==> config.mk <==
export PLATFORM = ihp-sg13g2
export DESIGN_NAME = stream_mux_n_flat
export DESIGN_NICKNAME = d
export VERILOG_FILES = /design/src/rtl/stream_mux_n_if.sv /design/src/rtl/stream_mux_n.sv /design/src/flat_wrapper.sv
export SDC_FILE = /design/constraint.sdc
export NUM_CORES = 1
export LEC_CHECK = 0
export ABC_CLOCK_PERIOD_IN_PS = 2520
export BUFFER_PORTS_ARGS = -buffer_cell sg13g2_buf_1
export CAP_MARGIN = 40
export CORE_ASPECT_RATIO = 1.5
export CORE_UTILIZATION = 25
export CTS_BUF_LIST = sg13g2_buf_16
export DETAILED_ROUTE_END_ITERATION = 16
export GPL_ROUTABILITY_DRIVEN = 0
export PLACE_DENSITY_LB_ADDON = 0.1
export SYNTH_ARGS = -nofsm -noshare
export SYNTH_HDL_FRONTEND = slang
export SYNTH_SLANG_ARGS = --single-unit
export TNS_END_PERCENT = 10
==> constraint.sdc <==
create_clock -name clk -period 2.52 [get_ports clk]
set_clock_uncertainty 0.15 [all_clocks]
set_input_delay 0.756 -clock clk [delete_from_list [all_inputs] [get_ports clk]]
set_output_delay 0.756 -clock clk [all_outputs]
set_load 0.02 [all_outputs]
==> src/rtl/stream_mux_n_if.sv <==
// rtl/stream_mux_n_if.sv - handshake bundle between N producers, the stream mux and one consumer
interface stream_mux_n_if #(
    parameter int WORD_SIZE = 32,
    parameter int NUM_IN    = 4,
    parameter int SEL_W     = 2
) ();
    logic [NUM_IN*WORD_SIZE-1:0] in_data;
    logic [NUM_IN-1:0]           in_valid;
    logic [NUM_IN-1:0]           in_ready;
    logic [SEL_W-1:0]            sel;
    logic [WORD_SIZE-1:0]        out_data;
    logic                        out_valid;
    logic                        out_ready;
    logic [SEL_W-1:0]            out_ch;

    modport master (
        output in_data, in_valid, sel, out_ready,
        input  in_ready, out_data, out_valid, out_ch
    );

    modport slave (
        input  in_data, in_valid, sel, out_ready,
        output in_ready, out_data, out_valid, out_ch
    );
endinterface

==> src/rtl/stream_mux_n.sv <==
// rtl/stream_mux_n.sv - N-input registered stream mux, external select or round-robin
module stream_mux_n #(
    parameter int WORD_SIZE = 32,
    parameter int NUM_IN    = 4,
    parameter int SEL_W     = 2,
    parameter bit RR_MODE   = 1'b0
) (
    input  logic          clk,
    input  logic          rst_n,
    stream_mux_n_if.slave bus
);
    logic [WORD_SIZE-1:0] out_data_q;
    logic                 out_valid_q;
    logic [SEL_W-1:0]     out_ch_q;
    logic [SEL_W-1:0]     rr_ptr;

    logic                 load;
    logic                 grant_ok;
    logic [SEL_W-1:0]     grant;
    logic [NUM_IN-1:0]    ready;
    int                   idx;

    assign load = !out_valid_q || bus.out_ready;

    // Round-robin scans downward so the lowest offset from rr_ptr wins.
    always_comb begin
        grant_ok = 1'b0;
        grant    = '0;
        idx      = 0;
        if (RR_MODE) begin
            for (int k = NUM_IN - 1; k >= 0; k--) begin
                idx = (int'(rr_ptr) + k) % NUM_IN;
                if (bus.in_valid[SEL_W'(idx)]) begin
                    grant_ok = 1'b1;
                    grant    = SEL_W'(idx);
                end
            end
        end else if (int'(bus.sel) < NUM_IN) begin
            if (bus.in_valid[bus.sel]) begin
                grant_ok = 1'b1;
                grant    = bus.sel;
            end
        end
    end

    always_comb begin
        ready = '0;
        if (rst_n && load && grant_ok) begin
            ready[grant] = 1'b1;
        end
    end

    always_ff @(posedge clk or negedge rst_n) begin
        if (!rst_n) begin
            out_data_q  <= '0;
            out_valid_q <= 1'b0;
            out_ch_q    <= '0;
            rr_ptr      <= '0;
        end else if (load) begin
            if (grant_ok) begin
                out_data_q  <= bus.in_data[int'(grant)*WORD_SIZE +: WORD_SIZE];
                out_ch_q    <= grant;
                out_valid_q <= 1'b1;
                if (RR_MODE) begin
                    rr_ptr <= (grant == SEL_W'(NUM_IN - 1)) ? '0 : grant + 1'b1;
                end
            end else begin
                out_valid_q <= 1'b0;
            end
        end
    end

    assign bus.in_ready  = ready;
    assign bus.out_data  = out_data_q;
    assign bus.out_valid = out_valid_q;
    assign bus.out_ch    = out_ch_q;
endmodule
==> src/flat_wrapper.sv <==
// flat-port wrapper written by rule: the top's interface ports become plain ports
module stream_mux_n_flat 
#(
    parameter int WORD_SIZE = 32,
    parameter int NUM_IN    = 4,
    parameter int SEL_W     = 2,
    parameter bit RR_MODE   = 1'b0
)
  (clk, rst_n, bus_in_data, bus_in_valid, bus_sel, bus_out_ready, bus_in_ready, bus_out_data, bus_out_valid, bus_out_ch);
  stream_mux_n_if #(.WORD_SIZE(WORD_SIZE), .NUM_IN(NUM_IN), .SEL_W(SEL_W)) bus_i ();
  input  logic clk;
  input  logic rst_n;
  input wire logic [$bits(bus_i.in_data)-1:0] bus_in_data;
  input wire logic [$bits(bus_i.in_valid)-1:0] bus_in_valid;
  input wire logic [$bits(bus_i.sel)-1:0] bus_sel;
  input wire logic [$bits(bus_i.out_ready)-1:0] bus_out_ready;
  output wire logic [$bits(bus_i.in_ready)-1:0] bus_in_ready;
  output wire logic [$bits(bus_i.out_data)-1:0] bus_out_data;
  output wire logic [$bits(bus_i.out_valid)-1:0] bus_out_valid;
  output wire logic [$bits(bus_i.out_ch)-1:0] bus_out_ch;
  assign bus_i.in_data = bus_in_data;
  assign bus_i.in_valid = bus_in_valid;
  assign bus_i.sel = bus_sel;
  assign bus_i.out_ready = bus_out_ready;
  assign bus_in_ready = bus_i.in_ready;
  assign bus_out_data = bus_i.out_data;
  assign bus_out_valid = bus_i.out_valid;
  assign bus_out_ch = bus_i.out_ch;
  stream_mux_n #(.WORD_SIZE(WORD_SIZE), .NUM_IN(NUM_IN), .SEL_W(SEL_W), .RR_MODE(RR_MODE)) u_core (.clk(clk), .rst_n(rst_n), .bus(bus_i));
endmodule
== Word-level counts from Yosys, hierarchy flattened ==
Index checks and enable logic that the tools add are counted.

* $lt $le $gt $ge: 3
* Shift operators: 1
* Muxes and demuxes: 8
* Reduce and logical (&&, ||, !) cells: 6

{| class="wikitable"
|+ Operators by type and width
! cell !! number
|-
| indexed part select 128 x 8 -> 32 bit || 1
|-
| less-than comparator 2 x 3 -> 1 bit, second input constant || 2
|-
| 2-to-1 mux 1 bit || 4
|-
| 2-to-1 mux 4 bit || 1
|-
| logical AND 1 bit || 3
|-
| binary-select mux 1 bit (select 2 bit) || 1
|-
| demux 1 bit (select 2 bit) || 1
|-
| >= comparator 2 x 1 -> 1 bit, second input constant || 1
|-
| 2-to-1 mux 2 bit || 1
|-
| AND reduction 2 bit || 1
|-
| zero test 1 bit || 1
|-
| logical OR 1 bit || 1
|}

* Register bits after elaboration: 35
* Bits of input ports: 137
* Output and inout port bits: 39
* Word-level logic and storage cells: 21

== Longest topological paths before layout ==
Gate-level depths: netlist of the first run.

* Depth after elaboration: 8
* Mapped depth: 7
* Depth with buffers taken out: 4

== Least setup slack after synthesis of the first run ==
OpenSTA, ideal clock, no wires.

* Path type: input-to-output
* Start point: in bus_sel[0]
* End point: out bus_in_ready[1]
* Data arrival time: 1.588 ns
* Data required time: 1.614 ns
* Setup slack: 0.026 ns
* Stages: 7
* Path buffers: 3
* Cells stage by stage: mux2_2 > buf_8 > and3_2 > nand2b_1 > buf_8 > buf_16 > and4_1

* Cells in the longest elaborated chain, start to end: 8
* Elaborated cells between the ends (all ways): 11
* Classes of those cells: 2 x order compare; 7 x mux; 2 x reduce/logical

{| class="wikitable"
|+ RTL lines
! element !! RTL line !! source
|-
| from (decl) || flat_wrapper.sv:15 || <nowiki>input wire logic [$bits(bus_i.sel)-1:0] bus_sel;</nowiki>
|-
| binary-select mux 1 bit (select 2 bit) || stream_mux_n.sv:39 || <nowiki>if (bus.in_valid[bus.sel]) begin</nowiki>
|-
| 2-to-1 mux 1 bit (not written as such) || stream_mux_n.sv:39 ||
|-
| 2-to-1 mux 2 bit || stream_mux_n.sv:39 ||
|-
| less-than comparator 2 x 3 -> 1 bit (not written as such) or >= comparator 2 x 1 -> 1 bit (tied branches) || stream_mux_n.sv:49 || <nowiki>ready[grant] = 1'b1;</nowiki>
|-
| logical AND 1 bit (not written as such) || stream_mux_n.sv:49 ||
|-
| 2-to-1 mux 1 bit (not written as such) || stream_mux_n.sv:49 ||
|-
| demux 1 bit (select 2 bit) || stream_mux_n.sv:49 ||
|-
| 2-to-1 mux 4 bit (*) || stream_mux_n.sv:48 || <nowiki>if (rst_n && load && grant_ok) begin</nowiki>
|-
| to (decl) || flat_wrapper.sv:17 || <nowiki>output wire logic [$bits(bus_i.in_ready)-1:0] bus_in_ready;</nowiki>
|}

Every way passes the cells marked *; elsewhere a longest branch is shown, timed or not. The select of a mux whose other input is x is not followed.

== Worst setup path in the final report of the first run ==
Ends and elaborated chain as after synthesis.

==> results.sh, run 1 <==
export IMPL_groute_usage_overall_pct=7.38
export IMPL_post_route_drc_count=0
export IMPL_drv_slew=0
export IMPL_num_antenna_cells=0
export IMPL_grt_pass1_vias=3401
export IMPL_synthSimpleGateAreaFrac_pct=33.0
export IMPL_synth_nets=454
export IMPL_die_w_um=152
export IMPL_grt_remaining_overflow=0
export IMPL_cts_resized=0
export IMPL_ir_worst_vdd_mv=4.23
export IMPL_ys_warn_count=1
export IMPL_critPathArrivalTime_ns=1.54
export IMPL_yosysSeqAreaShare_pct=33.1
export IMPL_crit_type="in -> out"
export IMPL_clkTransAtPathRegs_ns=0.02
export IMPL_vias=3025
export IMPL_seq_area_um2=1710
export IMPL_wirelength_um=17300
export IMPL_antenna_left=0
export IMPL_htree_num_levels=3
export IMPL_grt_pass1_wl_um=25700
export IMPL_root_buffer="buf_16"
export IMPL_taps=0
export IMPL_firstDrtPassIters=5
export IMPL_drive_gt1_share_pct=2.44
export IMPL_grt_max_degree=9
export IMPL_hold_class="reg -> reg"
export IMPL_use_metal2_pct=18.5
export IMPL_synth_xor_area_share_pct=0
export IMPL_fin_ws_ns=0.0777
export IMPL_power_mw=2.20
export IMPL_fin_cells=533
export IMPL_p_int_mw=1.68
export IMPL_synth_compound_area_share_pct=9.60
export IMPL_clk_latency_ns=0.16
export IMPL_max_freq_mhz=409
export IMPL_crit_required_ns=1.61
export IMPL_switching_share_pct=23.7
export IMPL_cp_max_fo=3
export IMPL_die_y_um=211
export IMPL_combPwrFrac_pct=21.8
export IMPL_postSynthCellCount=317
export IMPL_p_per_area_nw_per_um2=319
export IMPL_yosysTopAreaCell="dfrbpq_1"
export IMPL_post_cts_setup_buffer_count=0
export IMPL_rsz0062_at_grt="no"
export IMPL_seq_power_share_pct=44.7
export IMPL_post_dp_hpwl_um=14700
export IMPL_cts_hold_buf=0
export IMPL_dpl_worst_slack_ns=0.0698
export IMPL_crit_path_cell_trace="buf_1 -> mux2_2 -> and3_2 -> nand2b_1 -> and4_1 -> buf_1"
export IMPL_setup_viol=0
export IMPL_tns_ns=0
export IMPL_cpPeakStageDelay_ns=0.16
export IMPL_p_leak_nw=861
export IMPL_routedWlPerCell_um=32.5
export IMPL_multiInputGateArea_um2=2840
export IMPL_nets=667
export IMPL_tightest_slew_ns=0.266
export IMPL_netlist_area_um2=5180
export IMPL_grt_use_metal3_pct=11.8
export IMPL_drv_fanout=0
export IMPL_syn_area_per_cell_um2=16.3
export IMPL_synth_area_top_cells="dfrbpq_1 (33%), and3_1 (17%), mux2_1 (12%)"
export IMPL_antenna_found_initial=0
export IMPL_start_util_pct=25.4
export IMPL_yosys_register_bits=35
export IMPL_period_needed_ns=2.44
export IMPL_busiest_layer="Metal2"
export IMPL_clk_path_buf_depth=2
export IMPL_synth_comb_area_leader="simple AND/OR/NAND/NOR gates"
export IMPL_crit_slowest_cell="mux2_2"
export IMPL_synthMuxAreaShare_pct=12.3
export IMPL_critPathCaptureType="output pin"
export IMPL_drt_vias_per_instance=5.68
export IMPL_ys_types=22
export IMPL_cpMostUsedCell="buf_1"
export IMPL_dieArea_um2=32200
export IMPL_reg2reg_slack_ns=0.88
export IMPL_cts_buffers=9
export IMPL_hold_viol=0
export IMPL_p_switching_mw=0.522
export IMPL_synth_top_area_share_pct=33.1
export IMPL_fp_row_count=46
export IMPL_start_kind="input port"
export IMPL_cts_tree="built"
export IMPL_status="complete, no violations"
export IMPL_syn2layout_area_growth_pct=33.6
export IMPL_clockPowerShare_pct=33.4
export IMPL_cts_sinks=35
export IMPL_pin_count=176
export IMPL_drv_cap=0
export IMPL_coreArea_um2=20400
export IMPL_drt_iter0_drc=169
export IMPL_n_fill_cell=1419
export IMPL_metal4_usage_pct=0
export IMPL_post_route_period_util_pct=96.9
export IMPL_io_buffers=175
export IMPL_slew_headroom_pct=89.4
export IMPL_dp_cells=519
==> final timing paths <==
path / start / endpoint / cells past startpoint
setup / recovery: bus_sel[0] / bus_in_ready[1] / 6
hold / removal: u_core.bus.out_data[17] / u_core.bus.out_data[17] / 1
setup reg to reg: u_core.bus.out_valid / u_core.bus.out_data[4] / 7
hold reg to reg: u_core.bus.out_data[17] / u_core.bus.out_data[17] / 1
max in group asynchronous: rst_n / u_core.bus.out_data[29] / 4
min in group asynchronous: rst_n / u_core.bus.out_data[13] / 2
==> worst max-delay path, delay by kind of cell <==
family | cells | cell delay (ns)
buffers and inverters | 2 | 0.24
multiplexers | 1 | 0.16
AND/OR/NAND/NOR | 3 | 0.39
==> flip-flops by register name, indices dropped and copies added (netlist names) <==
name	count
u_core.bus.out_data	32
u_core.bus.out_ch	2
u_core.bus.out_valid	1
==> cells by family after synthesis <==
family / after synthesis
muxes: 35
DFF: 35
and+or+nand+nor: 141
buffers and inverters: 71
AOI/OAI and AO/OA: 35
==> power by group through the flow <==
| stage | Clock (mW) | Sequential [mW] | Combinational [mW] |
|---|---|---|---|
| after floorplan | 0 | 1.06 | 0.229 |
| after global placement | 0 | 0.995 | 0.492 |
| after detailed placement | 0 | 0.994 | 0.493 |
| after CTS | 0.746 | 0.991 | 0.492 |
| after global routing | 0.767 | 1.00 | 0.528 |
| final | 0.737 | 0.986 | 0.481 |
==> placed cells by master, fill, tap and decap left out <==
cell type	netlist	layout
nor2_1	2	2
a221oi_1	32	32
nand2b_1	2	2
dfrbpq_1	35	35
buf_2	9	1
mux2_1	34	34
and3_1	68	68
and2_1	32	32
and4_1	1	1
and3_2	1	1
a22oi_1	1	1
nand3_1	1	1
inv_1	33	38
nor2b_2	1	1
a21o_1	1	1
nor2b_1	1	1
buf_1	24	239
or4_1	32	32
mux2_2	1	1
o21ai_1	1	1
buf_16	3	9
==> synthesized netlist by cell type <==
cell / n
or4_1: 32
nor2b_1: 1
and2_1: 32
a22oi_1: 1
a21o_1: 1
nor2b_2: 1
and3_1: 68
buf_1: 24
dfrbpq_1: 35
nand2b_1: 2
and3_2: 1
a221oi_1: 32
and4_1: 1
buf_16: 3
inv_1: 33
o21ai_1: 1
buf_8: 2
mux2_2: 1
buf_2: 9
mux2_1: 34
nor2_1: 2
nand3_1: 1
==> final cells by class <==
cell class | count | area share, %
Sequential cell | 35 | 24.8
Inverter | 33 | 2.60
Clock inverter | 5 | 0.393
Clock buffer | 9 | 5.90
Multi-Input combinational cell | 211 | 41.1
Timing Repair Buffer | 240 | 25.2
==> per-layer routing <==
metal   vias up  routed length (um)
Metal5        -                   0
Metal4        0                 264
Metal3       42                7930
Metal2     1353                9150
Metal1     1630                   -
==> stage by stage <==
step | area, um2 | utilization, % | hold slack [ns]
after detailed placement | 6480 | 31.8 | 0.159
after floorplan | 5180 | - | 0.202
after CTS | 6920 | 34.0 | 0.165
final | 6920 | 34.0 | 0.162
after global placement | 6480 | 31.8 | 0.158
after global routing | 6920 | 34.0 | 0.171
Note: power is estimated with default switching activity, not from simulation.
==> inputs of run 2 (changes only) <==
--- a/config.mk
+++ b/config.mk
@@ -8,7 +8,6 @@
 export ABC_CLOCK_PERIOD_IN_PS = 2520
 export BUFFER_PORTS_ARGS = -buffer_cell sg13g2_buf_1
 export CAP_MARGIN = 40
-export CORE_ASPECT_RATIO = 1.5
 export CORE_UTILIZATION = 25
 export CTS_BUF_LIST = sg13g2_buf_16
 export DETAILED_ROUTE_END_ITERATION = 16
==> run 2 against run 1 <==
Against the previous run: design area fell by 0.26%; worst setup slack got worse by 0.014 ns; sequential power barely moved; utilization rose by 0.40 points; register-to-register slack improved by 0.09 ns; first-iteration DRC count fell by 37%; non-clock buffer count fell by 3; combinational power fell by 0.8%; power fell by 0.45%; largest cell class unchanged.
==> results.sh, run 2 (same netlist as run 1, synthesis figures left out) <==
export IMPL_largest_reg_flops=32
export IMPL_hold_class="reg -> reg"
export IMPL_pin_count=176
export IMPL_grt_pass1_wl_um=24600
export IMPL_antenna_found_initial=0
export IMPL_coreArea_um2=20100
export IMPL_p_leak_nw=844
export IMPL_grt_remaining_overflow=0
export IMPL_io_buffers=175
export IMPL_wl_metal2_um=8830
export IMPL_clk_path_buf_depth=2
export IMPL_clk_latency_ns=0.16
export IMPL_slew_headroom_pct=90.0
export IMPL_die_w_um=179
export IMPL_root_buffer="buf_16"
export IMPL_n_fill_cell=1392
export IMPL_drv_cap=0
export IMPL_ir_worst_vdd_mv=3.89
export IMPL_grt_max_degree=9
export IMPL_taps=0
export IMPL_critPathArrivalTime_ns=1.55
export IMPL_fp_row_count=37
export IMPL_final_cell_mix="buf_1 (234), and3_1 (68), inv_1 (38)"
export IMPL_dieArea_um2=32000
export IMPL_max_freq_mhz=407
export IMPL_num_antenna_cells=0
export IMPL_p_per_area_nw_per_um2=318
export IMPL_routedWlPerCell_um=31.3
export IMPL_drive_gt1_share_pct=2.83
export IMPL_drt_vias_per_instance=5.65
export IMPL_cts_hold_buf=0
export IMPL_drt_iter0_drc=107
export IMPL_vias=2997
export IMPL_grt_use_metal3_pct=11.5
export IMPL_cp_max_fo=5
export IMPL_wirelength_um=16600
export IMPL_start_kind="input port"
export IMPL_start_util_pct=25.8
export IMPL_groute_usage_overall_pct=7.00
export IMPL_hold_viol=0
export IMPL_syn2layout_area_growth_pct=33.3
export IMPL_critPathCaptureType="output pin"
export IMPL_fin_cells=530
export IMPL_status="complete, no violations"
export IMPL_cts_tree="built"
export IMPL_crit_type="in -> out"
export IMPL_mostFrequentLayoutCell="buf_1"
export IMPL_grt_pass1_vias=3375
export IMPL_cts_sinks=35
export IMPL_antenna_left=0
export IMPL_htree_num_levels=3
export IMPL_drv_fanout=0
export IMPL_tightest_slew_ns=0.251
export IMPL_post_dp_hpwl_um=14000
export IMPL_cts_buffers=9
export IMPL_drv_slew=0
export IMPL_post_cts_setup_buffer_count=0
export IMPL_dr_wl_metal3_um=7610
export IMPL_firstDrtPassIters=4
export IMPL_nets=664
export IMPL_clkTransAtPathRegs_ns=0.02
export IMPL_post_route_period_util_pct=97.5
export IMPL_busiest_layer="Metal2"
export IMPL_rsz0062_at_grt="no"
export IMPL_cts_resized=0
export IMPL_whs_ns=0.157
export IMPL_period_needed_ns=2.46
export IMPL_die_y_um=179
export IMPL_post_route_drc_count=0
export IMPL_dr_wl_metal4_um=145
export IMPL_metal4_usage_pct=0
export IMPL_dp_cells=516
export IMPL_crit_required_ns=1.61
export IMPL_setup_viol=0
export IMPL_tns_ns=0
export IMPL_use_metal2_pct=17.0
## run 2: final timing paths
| path | startpoint | end | slack (ns) | cells after the start |
|---|---|---|---|---|
| worst max-delay path | bus_sel[0] | bus_in_ready[1] | 0.06 | 6 |
| worst min-delay path | u_core.bus.out_ch[1] | u_core.bus.out_ch[1] | 0.16 | 1 |
| worst max register to register | u_core.bus.out_valid | u_core.bus.out_data[23] | 0.97 | 6 |
| worst min register to register | u_core.bus.out_ch[1] | u_core.bus.out_ch[1] | 0.16 | 1 |
| max in group asynchronous | rst_n | u_core.bus.out_data[4] | 0.87 | 4 |
| min in group asynchronous | rst_n | u_core.bus.out_data[14] | 0.66 | 1 |
## run 2: layout make-up
| class | instances | area (um2) | share of cell area, % |
|---|---|---|---|
| timing repair buffer | 237 | 1730 | 25.0 |
| clock buffer | 9 | 408 | 5.92 |
| inverter | 33 | 180 | 2.60 |
| sequential | 35 | 1710 | 24.9 |
| clock inverter | 5 | 27.2 | 0.395 |
| multi-input combinational | 211 | 2840 | 41.2 |
## run 2: per-stage QoR
step | instance area [um2] | util (%) | total power, mW | setup WS [ns]
finish | 6900 | 34.4 | 2.19 | 0.0639
global route | 6900 | 34.4 | 2.30 | 0.00132
CTS | 6890 | 34.3 | 2.22 | 0.0261
detailed placement | 6460 | 32.2 | 1.48 | 0.0267
global placement | 6460 | 32.2 | 1.48 | 0.0331
floorplan | 5180 | - | 1.29 | 0.0262
## run 2: worst max-delay path, stage by stage
cell and delay, ns:
buf_1 0.09, mux2_2 0.16, and3_2 0.14, nand2b_1 0.12
and4_1 0.17, buf_2 0.11
## run 2: power breakdown
group / switching [mW] / internal [mW] / total, mW
Sequential: 0.0505 / 0.936 / 0.987
Combinational: 0.256 / 0.221 / 0.477
Clock: 0.206 / 0.524 / 0.731
## run 2: per-layer routing
metal   vias up  part of all wire (%)
Metal1     1616                     -
Metal4        0                  0.87
Metal2     1347                    53
Metal3       34                    46
Metal5        -                     0
==> inputs of run 3 (changes only) <==
--- a/config.mk
+++ b/config.mk
@@ -5,9 +5,9 @@
 export SDC_FILE = /design/constraint.sdc
 export NUM_CORES = 1
 export LEC_CHECK = 0
+export ABC_AREA = 1
 export ABC_CLOCK_PERIOD_IN_PS = 2520
 export BUFFER_PORTS_ARGS = -buffer_cell sg13g2_buf_1
-export CAP_MARGIN = 40
 export CORE_UTILIZATION = 25
 export CTS_BUF_LIST = sg13g2_buf_16
 export DETAILED_ROUTE_END_ITERATION = 16
==> run 3 against run 2 <==
Against the previous run: first-iteration DRC count rose by 19%; die area fell by 7.1%; global-route usage barely moved; sequential share of layout area rose by 1.6 points; synthesized cell count rose by 21%; clock-buffer cell count did not move; design area fell by 6.0%; combinational power rose by 4.6%; critical path type unchanged; largest cell class unchanged; largest power group unchanged; highest routed layer unchanged.
==> results.sh, run 3 <==
export IMPL_post_route_util_pct=35.8
export IMPL_final_cell_mix="buf_1 (217), nand2_1 (103), nor2b_1 (67)"
export IMPL_firstDrtPassIters=4
export IMPL_grt_remaining_overflow=0
export IMPL_slew_headroom_pct=90.8
export IMPL_groute_usage_overall_pct=6.96
export IMPL_wirelength_um=15500
export IMPL_grt_max_degree=9
export IMPL_synth_area_top_cells="dfrbpq_1 (36%), nand2_1 (16%), nor2b_1 (13%)"
export IMPL_post_dp_hpwl_um=13400
export IMPL_crit_path_cell_trace="buf_1 -> inv_1 -> nor2b_1 -> nand2_1 -> nand2_2 -> nand2_2 -> inv_2 -> nand2_2 -> nor2_1 -> buf_2"
export IMPL_grt_pass1_wl_um=22900
export IMPL_start_kind="input port"
export IMPL_ir_worst_vdd_mv=6.21
export IMPL_yosys_register_bits=35
export IMPL_critPathCaptureType="output pin"
export IMPL_post_cts_setup_buffer_count=0
export IMPL_r2r_start="u_core.bus.out_valid"
export IMPL_num_antenna_cells=0
export IMPL_hold_class="reg -> reg"
export IMPL_yosysSeqAreaShare_pct=36.3
export IMPL_dr_wl_metal3_um=7650
export IMPL_syn_area_per_cell_um2=12.3
export IMPL_synth_top_area_share_pct=36.3
export IMPL_dpl_worst_slack_ns=0.0592
export IMPL_crit_required_ns=1.61
export IMPL_stdcell_area_um2=6480
export IMPL_dp_cells=579
export IMPL_start_util_pct=26.1
export IMPL_taps=0
export IMPL_die_w_um=172
export IMPL_grt_pass1_vias=3275
export IMPL_hold_depth=2
export IMPL_syn2layout_area_growth_pct=37.3
export IMPL_post_route_period_util_pct=93.9
export IMPL_drive_gt1_share_pct=3.71
export IMPL_fp_row_count=35
export IMPL_drt_vias_per_instance=5.07
export IMPL_clk_path_buf_depth=2
export IMPL_largest_reg_flops=32
export IMPL_tns_ns=0
export IMPL_cts_buffers=9
export IMPL_hold_start="u_core.bus.out_ch[0]"
export IMPL_critPathArrivalTime_ns=1.46
export IMPL_max_freq_mhz=422
export IMPL_setup_viol=0
export IMPL_drv_cap=0
export IMPL_wl_metal2_um=7690
export IMPL_r2r_end="u_core.bus.out_data[30]"
export IMPL_whs_endpoint="u_core.bus.out_ch[0]"
export IMPL_synth_nets=520
export IMPL_root_buffer="buf_16"
export IMPL_reg2regPathDepth=8
export IMPL_fin_ws_ns=0.152
export IMPL_synth_commonest_cells="nand2_1 (103), nor2b_1 (67), nor2_1 (36)"
export IMPL_p_leak_nw=744
export IMPL_cts_hold_buf=0
export IMPL_routedWlPerCell_um=26.1
export IMPL_pin_count=176
export IMPL_path_buf_inv=4
export IMPL_post_route_drc_count=0
export IMPL_power_mw=2.16
export IMPL_hold_viol=0
export IMPL_coreArea_um2=18100
export IMPL_cts_sinks=35
export IMPL_fin_cells=593
export IMPL_placed_area_um2=6040
export IMPL_period_needed_ns=2.37
export IMPL_postSynthCellCount=383
export IMPL_yosysTopAreaCell="dfrbpq_1"
export IMPL_antenna_left=0
export IMPL_antenna_found_initial=0
export IMPL_die_y_um=172
export IMPL_htree_num_levels=3
export IMPL_clkTransAtPathRegs_ns=0.02
export IMPL_ys_types=18
export IMPL_rsz0062_at_grt="no"
export IMPL_nets=727
export IMPL_crit_family="simple AND/OR/NAND/NOR gates"
export IMPL_cp_max_fo=4
export IMPL_yosysMostFrequentCell="nand2_1"
export IMPL_drv_fanout=0
export IMPL_dr_wl_metal4_um=116
export IMPL_status="complete, no violations"
export IMPL_whs_ns=0.148
export IMPL_tightest_slew_ns=0.232
export IMPL_drt_iter0_drc=127
export IMPL_cts_tree="built"
export IMPL_crit_type="in -> out"
export IMPL_p_per_area_nw_per_um2=334
export IMPL_vias=3004
export IMPL_ys_warn_count=1
export IMPL_io_buffers=175
export IMPL_clk_latency_ns=0.16
export IMPL_cpMostUsedCell="nand2_2"
export IMPL_crit_slowest_cell="buf_2"
export IMPL_cpPeakStageDelay_ns=0.11
export IMPL_mostFrequentLayoutCell="buf_1"
export IMPL_drv_slew=0
export IMPL_reg2reg_slack_ns=1.05
export IMPL_synth_top_flop_cell="dfrbpq_1"
export IMPL_dieArea_um2=29700
export IMPL_netlist_area_um2=4720
[run 3: cell types whose count changed in the layout (fill, tap and decap cells not counted), moves of 17 or more]
cell,change
a21oi_1,+32
a221oi_1,-32
and2_1,-32
and3_1,-68
buf_1,-17
inv_1,-27
mux2_1,-34
nand2_1,+103
nand2b_1,+31
nand4_1,+32
nor2_1,+34
nor2b_1,+66
or4_1,-32
[run 3: worst max-delay path by stage]
stage | startpoint | endpoint | slack (ns) | cells after the start
2_1_floorplan | bus_in_valid[3] | bus_in_ready[0] | 0.08 | 9
3_3_place_gp | bus_sel[0] | u_core.bus.out_data[29] | 0.1 | 13
3_5_place_dp | bus_sel[0] | bus_in_ready[3] | 0.06 | 10
4_1_cts | bus_sel[0] | bus_in_ready[3] | 0.05 | 10
5_1_grt | bus_sel[0] | bus_in_ready[3] | 0.03 | 10
6_report | bus_sel[1] | bus_in_ready[3] | 0.15 | 10
[run 3: kinds of logic (layout without fill, tap and decap cells)]
logic type             Yosys count  after routing  share of synthesized area [%]
AND/OR/NAND/NOR                278            278                           49.4
AO/OA/AOI/OAI                   35             35                           6.84
flip-flops                      35             35                           36.3
buffers and inverters           35            245                           7.45
[run 3: cell type report]
type	instances	area [um2]
repair buffers	223	1630
flip-flops and latches	35	1710
clock inverters	5	27.2
inverters	8	47.2
fillers	1274	11600
multi-input cells	313	2660
clock buffers	9	408
[run 3: timing repair]
action | in CTS | in global routing
hold endpoints to repair | 0 | 0
gates resized for setup | 0 | 6
endpoints found under the setup margin | 0 | 4
[run 3: report_power, final]
group,internal [mW],switching (mW)
Sequential,0.904,0.0395
Combinational,0.221,0.278
Clock,0.524,0.196
[run 3: worst register-to-register path, delay by kind of cell (launching register included)]
kind | cells | stage delay, ns
buffers and inverters | 4 | 0.70
flip-flops | 1 | 0.19
AND/OR/NAND/NOR | 4 | 0.33
[run 3: layer usage]
layer / vias up / part of all wire, % / GRT usage (%)
Metal4: 0 / 0.75 / 0
Metal5: - / 0 / 0
Metal1: 1671 / - / -
Metal3: 21 / 49 / 12.1
Metal2: 1312 / 50 / 16.1
